==> config.mk <==
export PLATFORM = ihp-sg13g2
export DESIGN_NAME = regfile_param
export DESIGN_NICKNAME = d
export VERILOG_FILES = /design/src/rtl/regfile_param.sv
export SDC_FILE = /design/constraint.sdc
export NUM_CORES = 1
export LEC_CHECK = 0
export BUFFER_PORTS_ARGS = -buffer_cell sg13g2_buf_4
export CORE_ASPECT_RATIO = 0.9
export CORE_UTILIZATION = 35
export DETAILED_ROUTE_END_ITERATION = 8
export PLACE_DENSITY = 0.62
export SYNTH_ARGS = -nofsm -noshare
export SYNTH_HDL_FRONTEND = slang
export SYNTH_SLANG_ARGS = --single-unit
==> constraint.sdc <==
create_clock -name clk -period 2.75 [get_ports clk]
set_input_delay 0.825 -clock clk [delete_from_list [all_inputs] [get_ports clk]]
set_output_delay 0.825 -clock clk [all_outputs]
set_load 0.1 [all_outputs]
==> src/rtl/regfile_param.sv <==
// Two-read / one-write register file with registered read data, same-cycle write bypass,
// and a self-clearing start-up walk that zeroes every entry before the ports go live.
module regfile_param #(
  parameter int DATA_W   = 32,
  parameter int DEPTH    = 16,
  parameter int ADDR_W   = 5,
  parameter int ZERO_REG = 0
) (
  input  logic              clk,
  input  logic              rst,
  input  logic              rd_en1,
  input  logic              rd_en2,
  input  logic [ADDR_W-1:0] rd_addr1,
  input  logic [ADDR_W-1:0] rd_addr2,
  output logic [DATA_W-1:0] rd_data1,
  output logic [DATA_W-1:0] rd_data2,
  input  logic              wr_en,
  input  logic              wr_sel,
  input  logic [ADDR_W-1:0] wr_addr,
  input  logic [DATA_W-1:0] wr_data,
  output logic              busy
);

  localparam int IDX_W = (DEPTH > 1) ? $clog2(DEPTH) : 1;
  localparam logic [ADDR_W:0]  DEPTH_A  = (ADDR_W+1)'(DEPTH);
  localparam logic [IDX_W-1:0] PTR_LAST = IDX_W'(DEPTH - 1);

  typedef enum logic {CLEAR = 1'b0, READY = 1'b1} state_t;

  state_t            state, state_nx;
  logic [IDX_W-1:0]  ptr;
  logic [DATA_W-1:0] mem [DEPTH];
  logic [ADDR_W-1:0] wr_addr_eff;
  logic              wr_fire;
  logic [DATA_W-1:0] rd_word1, rd_word2;

  // An address is "live" when it maps to a real, writable entry; the hard-wired
  // zero entry and out-of-range addresses both read as 0 and swallow writes.
  function automatic logic live(input logic [ADDR_W-1:0] a);
    return ({1'b0, a} < DEPTH_A) && !((ZERO_REG != 0) && (a == '0));
  endfunction

  function automatic logic [IDX_W-1:0] idx(input logic [ADDR_W-1:0] a);
    return a[IDX_W-1:0];
  endfunction

  function automatic logic [DATA_W-1:0] read_word(input logic [ADDR_W-1:0] a);
    if (!live(a))
      return '0;
    else if (wr_fire && (wr_addr_eff == a))
      return wr_data;
    else
      return mem[idx(a)];
  endfunction

  always_ff @(posedge clk) begin
    if (rst) begin
      state <= CLEAR;
      ptr   <= '0;
    end else begin
      state <= state_nx;
      if (state == CLEAR)
        ptr <= ptr + 1'b1;
    end
  end

  always_comb begin
    state_nx = state;
    if ((state == CLEAR) && (ptr == PTR_LAST))
      state_nx = READY;
  end

  always_comb begin
    busy = (state == CLEAR);
  end

  assign wr_addr_eff = wr_sel ? rd_addr2 : wr_addr;
  assign wr_fire     = !rst && (state == READY) && wr_en && live(wr_addr_eff);
  assign rd_word1    = read_word(rd_addr1);
  assign rd_word2    = read_word(rd_addr2);

  always_ff @(posedge clk) begin
    if (!rst && (state == CLEAR))
      mem[ptr] <= '0;
    else if (wr_fire)
      mem[idx(wr_addr_eff)] <= wr_data;
  end

  // Read stage: registered outputs, forced to 0 while the array is not yet valid.
  always_ff @(posedge clk) begin
    if (rst || (state == CLEAR)) begin
      rd_data1 <= '0;
      rd_data2 <= '0;
    end else begin
      if (rd_en1)
        rd_data1 <= rd_word1;
      if (rd_en2)
        rd_data2 <= rd_word2;
    end
  end

endmodule

==> ihp-sg13g2_excerpts/config.mk <==
# Some lines of ihp-sg13g2/config.mk
# A value set with ?= is a default, which the design's own settings replace.
export DONT_USE_CELLS += \
sg13g2_lgcp_1 \
sg13g2_sighold \
sg13g2_slgcp_1 \
sg13g2_dfrbp_2
export CORE_MARGIN ?= 17.5
export PLACE_DENSITY ?= 0.65
export MIN_ROUTING_LAYER    ?= Metal2
export MAX_ROUTING_LAYER    ?= Metal5
==> ihp-sg13g2_excerpts/tech.lef <==
# Some lines of ihp-sg13g2/lef/sg13g2_tech.lef
LAYER Metal2
  TYPE ROUTING ;
  DIRECTION VERTICAL ;
  PITCH 0.48 ;
  WIDTH 0.20 ;
END Metal2
LAYER Metal3
  TYPE ROUTING ;
  DIRECTION HORIZONTAL ;
  PITCH 0.42 ;
  WIDTH 0.20 ;
END Metal3
LAYER Metal4
  TYPE ROUTING ;
  DIRECTION VERTICAL ;
  PITCH 0.48 ;
  WIDTH 0.20 ;
END Metal4
LAYER Metal5
  TYPE ROUTING ;
  DIRECTION HORIZONTAL ;
  PITCH 0.42 ;
  WIDTH 0.20 ;
END Metal5
# Some lines of ihp-sg13g2/lef/sg13g2_stdcell.lef
SITE CoreSite
  CLASS CORE ;
  SIZE 0.48 BY 3.78 ;
END CoreSite
==> ihp-sg13g2_excerpts/setRC.tcl <==
# Some lines of ihp-sg13g2/setRC.tcl
# kohm/um and pF/um, for estimates until the routed wires are extracted.
set_layer_rc -layer Metal2 -resistance 2.53519E-03 -capacitance 1.69121E-04
set_layer_rc -layer Metal3 -resistance 1.54329E-03 -capacitance 1.82832E-04
set_layer_rc -layer Metal4 -resistance 6.31424E-04 -capacitance 1.66454E-04
set_layer_rc -layer Metal5 -resistance 6.84051E-04 -capacitance 8.57431E-05
set_wire_rc -signal -resistance 2.07259E-03 -capacitance 1.73072E-04
set_wire_rc -clock -resistance 2.48603E-03 -capacitance 1.44812E-04
==> ihp-sg13g2_excerpts/cells.lib <==
/* Excerpt of the cell library that the flow read, with its values unchanged. Cells: for some kinds
   of gate, the type with the most total area after synthesis. Some cells of the worst setup path
   after layout are included. Some of that path's arcs have their delay table, in full. Of an arc's
   conditions, only those that set its delay on the path are kept. Other cells, attributes and
   tables are omitted. */
/* ihp-sg13g2/lib/sg13g2_stdcell_typ_1p20V_25C.lib */
library (sg13g2_stdcell_typ_1p20V_25C) {
  delay_model : table_lookup;
  capacitive_load_unit (1,pf);
  leakage_power_unit : "1pW";
  time_unit : "1ns";
  voltage_unit : "1V";
  input_threshold_pct_fall : 50;
  input_threshold_pct_rise : 50;
  nom_temperature : 25;
  nom_voltage : 1.2;
  output_threshold_pct_fall : 50;
  output_threshold_pct_rise : 50;
  slew_lower_threshold_pct_fall : 20;
  slew_lower_threshold_pct_rise : 20;
  slew_upper_threshold_pct_fall : 80;
  slew_upper_threshold_pct_rise : 80;
  operating_conditions (sg13g2_stdcell_typ_1p20V_25C) {
    process : 1;
    temperature : 25;
    voltage : 1.2;
  }
  lu_table_template (TIMING_DELAY_7x7ds1) {
    variable_1 : input_net_transition;
    variable_2 : total_output_net_capacitance;
  }
  cell (sg13g2_buf_1) {
    area : 7.2576;
    pin (X) {
      direction : "output";
      function : "A";
      timing () {
        related_pin : "A";
        timing_sense : positive_unate;
        timing_type : combinational;
        cell_rise (TIMING_DELAY_7x7ds1) {
          index_1 ("0.0186, 0.0966, 0.174, 0.3294, 0.6408, 1.263, 2.5074");
          index_2 ("0.001, 0.0234, 0.039, 0.0648, 0.108, 0.18, 0.3");
          values ( \
            "0.0497009, 0.115315, 0.158891, 0.230819, 0.350969, 0.551218, 0.884669", \
            "0.0829743, 0.149228, 0.192875, 0.26469, 0.385024, 0.585176, 0.91895", \
            "0.103788, 0.170779, 0.214343, 0.286279, 0.406452, 0.606907, 0.940268", \
            "0.132908, 0.202704, 0.246186, 0.317797, 0.437829, 0.63809, 0.971759", \
            "0.172056, 0.249008, 0.292117, 0.363637, 0.483223, 0.683356, 1.01661", \
            "0.224761, 0.315172, 0.358203, 0.429152, 0.5489, 0.747993, 1.08054", \
            "0.295565, 0.406667, 0.45348, 0.525325, 0.64542, 0.845755, 1.1786" \
          );
        }
      }
    }
    pin (A) {
      direction : "input";
      capacitance : 0.00226339;
    }
  }
  cell (sg13g2_dfrbpq_1) {
    area : 48.9888;
    cell_leakage_power : 510.516;
    pin (Q) {
      direction : "output";
      function : "IQ";
    }
    pin (CLK) {
      direction : "input";
      capacitance : 0.00276968;
    }
    pin (D) {
      direction : "input";
      capacitance : 0.00141962;
    }
    pin (RESET_B) {
      direction : "input";
      capacitance : 0.00508666;
    }
    ff (IQ,IQN) {
      clear : "RESET_B'";
      clocked_on : "CLK";
      next_state : "D";
    }
  }
  cell (sg13g2_mux2_1) {
    area : 18.144;
    cell_leakage_power : 246.339;
    pin (X) {
      direction : "output";
      function : "(!S*A0)+(S*A1)";
    }
    pin (A0) {
      direction : "input";
      capacitance : 0.00278055;
    }
    pin (A1) {
      direction : "input";
      capacitance : 0.00288461;
    }
    pin (S) {
      direction : "input";
      capacitance : 0.00505031;
    }
  }
  cell (sg13g2_mux4_1) {
    area : 38.1024;
    pin (X) {
      direction : "output";
      function : "(A0*(!S0*!S1))+(A1*(S0*!S1))+(A2*(!S0*S1))+(A3*(S0*S1))";
      timing () {
        related_pin : "S1";
        timing_sense : negative_unate;
        timing_type : combinational;
        when : "(A1 * !A3 * S0)";
        cell_fall (TIMING_DELAY_7x7ds1) {
          index_1 ("0.0186, 0.0966, 0.174, 0.3294, 0.6408, 1.263, 2.5074");
          index_2 ("0.001, 0.0234, 0.039, 0.0648, 0.108, 0.18, 0.3");
          values ( \
            "0.107335, 0.187315, 0.227219, 0.287446, 0.384481, 0.543866, 0.80927", \
            "0.141587, 0.220567, 0.259993, 0.320431, 0.41745, 0.577123, 0.842188", \
            "0.163688, 0.241839, 0.280922, 0.340915, 0.43775, 0.597449, 0.862538", \
            "0.193455, 0.271671, 0.310707, 0.370411, 0.466713, 0.625629, 0.890644", \
            "0.236047, 0.31412, 0.353356, 0.413523, 0.509486, 0.668014, 0.932278", \
            "0.292444, 0.372149, 0.411528, 0.471952, 0.568564, 0.727565, 0.991569", \
            "0.370403, 0.45045, 0.490468, 0.551979, 0.650204, 0.811769, 1.07779" \
          );
        }
      }
    }
    pin (A0) {
      direction : "input";
      capacitance : 0.0027824;
    }
    pin (A1) {
      direction : "input";
      capacitance : 0.00275974;
    }
    pin (A2) {
      direction : "input";
      capacitance : 0.00278105;
    }
    pin (A3) {
      direction : "input";
      capacitance : 0.00284281;
    }
    pin (S0) {
      direction : "input";
      capacitance : 0.00824878;
    }
    pin (S1) {
      direction : "input";
      capacitance : 0.00501805;
    }
  }
  cell (sg13g2_nand2b_1) {
    area : 9.072;
    cell_leakage_power : 128.618;
    pin (Y) {
      direction : "output";
      function : "!(!A_N*B)";
    }
    pin (A_N) {
      direction : "input";
      capacitance : 0.00224218;
    }
    pin (B) {
      direction : "input";
      capacitance : 0.00302537;
    }
  }
  cell (sg13g2_o21ai_1) {
    area : 9.072;
    cell_leakage_power : 126.64;
    pin (Y) {
      direction : "output";
      function : "!((A1+A2)*B1)";
    }
    pin (A1) {
      direction : "input";
      capacitance : 0.00337155;
    }
    pin (A2) {
      direction : "input";
      capacitance : 0.0033406;
    }
    pin (B1) {
      direction : "input";
      capacitance : 0.00320963;
    }
  }
}
### Use of the excerpt's cells after synthesis

Cells by type
* dfrbpq_1: count 581, area 28462.5 µm²
* mux2_1: count 558, area 10124.4 µm²
* mux4_1: count 134, area 5105.7 µm²
* o21ai_1: count 280, area 2540.2 µm²
* nand2b_1: count 244, area 2213.6 µm²
* buf_1: count 50, area 362.9 µm²
* other types (31): count 896, area 10987.6 µm²
* total: count 2743, area 59796.8 µm²

### Cell delays on the worst setup path of the routed design

With extracted wires. A load is pins plus wire; the timer also models wire resistance, so a delay can differ from the table's value at that load.

* kind: in2reg
* arrival at the input port: 0.8250 ns

Arc by arc
* buf_4: arc A->X, edges rise->rise, wire delay to the input 0.0001 ns, input slew 0.0002 ns, fanout 8, load 0.0641 pF, cell delay 0.1104 ns
* buf_2: arc A->X, edges rise->rise, wire delay to the input 0.0023 ns, input slew 0.0783 ns, fanout 8, load 0.0759 pF, cell delay 0.1951 ns
* buf_2: arc A->X, edges rise->rise, wire delay to the input 0.0007 ns, input slew 0.1606 ns, fanout 2, load 0.0169 pF, cell delay 0.1386 ns
* buf_1: arc A->X, edges rise->rise, wire delay to the input 0.0002 ns, input slew 0.0492 ns, fanout 8, load 0.0626 pF, cell delay 0.2370 ns
* buf_1: arc A->X, edges rise->rise, wire delay to the input 0.0019 ns, input slew 0.2590 ns, fanout 8, load 0.0690 pF, cell delay 0.3137 ns
* mux4_1: arc S1->X, edges rise->fall, wire delay to the input 0.0023 ns, input slew 0.2849 ns, fanout 1, load 0.0047 pF, cell delay 0.1980 ns
* mux2_1: arc A1->X, edges fall->fall, wire delay to the input 0.0000 ns, input slew 0.0466 ns, fanout 1, load 0.0086 pF, cell delay 0.1337 ns
* nand2_1: arc B->Y, edges fall->rise, wire delay to the input 0.0001 ns, input slew 0.0497 ns, fanout 1, load 0.0045 pF, cell delay 0.0477 ns
* o21ai_1: arc B1->Y, edges rise->fall, wire delay to the input 0.0000 ns, input slew 0.0566 ns, fanout 1, load 0.0078 pF, cell delay 0.0723 ns
* a22oi_1: arc B1->Y, edges fall->rise, wire delay to the input 0.0001 ns, input slew 0.0868 ns, fanout 1, load 0.0062 pF, cell delay 0.1156 ns
* nand2_1: arc B->Y, edges rise->fall, wire delay to the input 0.0001 ns, input slew 0.0972 ns, fanout 1, load 0.0018 pF, cell delay 0.0638 ns

* arrival: 2.4588 ns
* data required time: 2.9746 ns
* setup slack: 0.5158 ns

==> impl_metrics.json <==
{
  "cts_root_buf": "buf_16",
  "cp_top_family": "buffers and inverters",
  "postCtsSetupBuffers": 0,
  "worstSkewPairLatency_ns": 0.34,
  "viasPerCell": 6.33,
  "cp-start-kind": "primary input",
  "port_buffers": 117,
  "placed_cells": 3563,
  "tritoncts": "built",
  "dieArea_um2": 201000,
  "tap_cells": 0,
  "drc_errors": 0,
  "cp-end-kind": "flop",
  "worst_pin_slew_ns": 0.446,
  "clkTransAtPathRegs_ns": 0.02,
  "netlist_instances": 2743,
  "synth.area.top_cells": "dfrbpq_1, mux2_1, mux4_1",
  "setup_viol": 0,
  "syn2layout_area_growth_pct": 14.8,
  "drive_above_1_share": 0.0994,
  "route.metal4.wl_um": 3630,
  "nets": 3708,
  "drv_cap": 0,
  "slowest_delay_ns": 0.31,
  "path_buf_inv": 5,
  "synth-compound-area-share": 0.0782,
  "status": "finished, violations left",
  "place_area_um2": 64200,
  "violations": "max-fanout violations",
  "grt_pass1_wl_um": 201000,
  "synth_area_um2": 59800,
  "synth-simple-area-share": 0.0974,
  "finalMaxSlewViolations": 0,
  "synth_ff_type": "dfrbpq_1",
  "power_uw": 20400,
  "p_leak_uw": 6.74,
  "relSlewSlack": 0.822,
  "top_layer_used": "Metal5",
  "instances_no_fill": 3661,
  "drv_fanout": 1,
  "die_h_um": 427,
  "dpl.hpwl_um": 108000,
  "rsz0062_at_grt": "no",
  "seq_area_frac_synth": 0.476,
  "fin_crit_sh": 0.812,
  "syn_avg_cell_area_um2": 21.8,
  "ant_nets": 0,
  "antenna_cells": 0,
  "synth-seq-cells": 581,
  "cts_sinks": 581,
  "cts_made_buffers": 90,
  "hold_viol": 0,
  "critical-path-slowest-cell": "buf_1",
  "fmax_ghz": 0.448,
  "hold_path.class": "flop to flop",
  "metal2_length_um": 68900,
  "fin_area_um2": 68600,
  "synth.distinct_cells": 37,
  "drt_iter0_markers": 1253,
  "muxShareOfSynthArea": 0.255,
  "synth_area_leader_cell": "dfrbpq_1",
  "final_cell_mix": "dfrbpq_1, tiehi, mux2_1",
  "cts_hold_buf": 0,
  "power_density_nw_per_um2": 297,
  "dr_wl_metal3_um": 68400,
  "arrival_ns": 2.46,
  "worstSetupPathType": "primary input to flop",
  "cp_max_fo": 8,
  "crit_chain": "buf_4 -> buf_2 -> buf_2 -> buf_1 -> buf_1 -> mux4_1 -> mux2_1 -> nand2_1 -> o21ai_1 -> a22oi_1 -> nand2_1",
  "wire_per_inst_um": 38.5,
  "antenna_found_initial": 0,
  "gp_congestion": 0.474,
  "min_period_ns": 2.23,
  "rows": 103,
  "ys_warn_count": 1,
  "setup_slack_ns": 0.516,
  "grt_max_degree": 17,
  "first_pass_iters": 4,
  "cts_resized": 0,
  "required_ns": 2.97,
  "worst_ir_drop_vdd_uv": 7710,
  "io_pins": 118,
  "synth_comb_area_leader": "multiplexers",
  "tns_ns": 0,
  "synth.top_cell.area_share": 0.476,
  "gr-total-overflow": 0,
  "synthXorXnorAreaFrac": 0.00267,
  "fp.coreArea_um2": 170000,
  "first_global_vias": 24000,
  "ctsHtreeMaxLevel": 4,
  "die_w_um": 471,
  "finalClockSkew_ns": 0.0135,
  "start_util": 0.353,
  "wl_um": 141000,
  "vias": 23200,
  "groute.usage.overall": 0.0892,
  "place_ws_ns": 0.185,
  "clk_path_buf_depth": 3
}
[cell usage after synthesis (all sizes together), types with 33 or more instances]
master / n
a21oi: 48
a22oi: 155
and2: 38
buf: 314
dfrbpq: 581
mux2: 558
mux4: 134
nand2: 144
nand2b: 246
nand3: 94
nor2: 33
nor2b: 38
o21ai: 280
[layer usage]
layer	vias up	GRT usage
Metal1	11800	-
Metal3	464	0.158
Metal5	-	0
Metal4	2	0.00217
Metal2	10900	0.199
[logic make-up after synthesis]
| group | after synthesis |
|---|---|
| other cells | 1 |
| simple gates | 648 |
| mux | 692 |
| xor+xnor | 11 |
| buf+inv | 326 |
| flops | 581 |
| compound gates | 484 |
[power by group]
| group | switching [uW] | internal, uW |
|---|---|---|
| clock network | 2680 | 5150 |
| logic | 596 | 497 |
| registers | 9.70 | 11500 |
| total | 3290 | 17100 |
[flip-flops by register name (all words and copies together), names as in the netlist]
signal,count
mem,512
ptr,4
rd_data1,32
rd_data2,32
state,1
[layout make-up]
cell class,count,area [um^2]
inverters,12,70.8
flip-flops and latches,581,28500
fillers,10100,101000
clock buffers,98,4420
repair buffers,554,5570
multi-input cells,1835,25900
tie cells,581,4220
[through the flow]
stage | util | hold slack (ns)
global route | 0.405 | 0.336
CTS | 0.405 | 0.319
detailed placement | 0.379 | 0.311
finish | 0.405 | 0.317
floorplan | - | 0.306
global placement | 0.379 | 0.313
[path summary, 6_finish.rpt]
kind	from	end	slack [ns]	cells past startpoint
setup / recovery	rd_addr2[0]	rd_data2[25]$_SDFFE_PP0P_	0.52	11
hold / removal	rd_data1[30]$_SDFFE_PP0P_	rd_data1[30]$_SDFFE_PP0P_	0.32	2
setup reg to reg	state$_SDFFE_PP0P_	mem[10][16]$_DFFE_PP_	0.89	8
hold reg to reg	rd_data1[30]$_SDFFE_PP0P_	rd_data1[30]$_SDFFE_PP0P_	0.32	2
[worst register-to-register path, stage delays in order, from the launching register on]
cell and delay, ns:
dfrbpq_1 0.25, nor2b_2 0.18, and4_1 0.28, buf_2 0.19
buf_2 0.21, buf_1 0.16, and2_1 0.14, buf_1 0.18
mux2_1 0.15
Power figures use the tool's default switching activity.
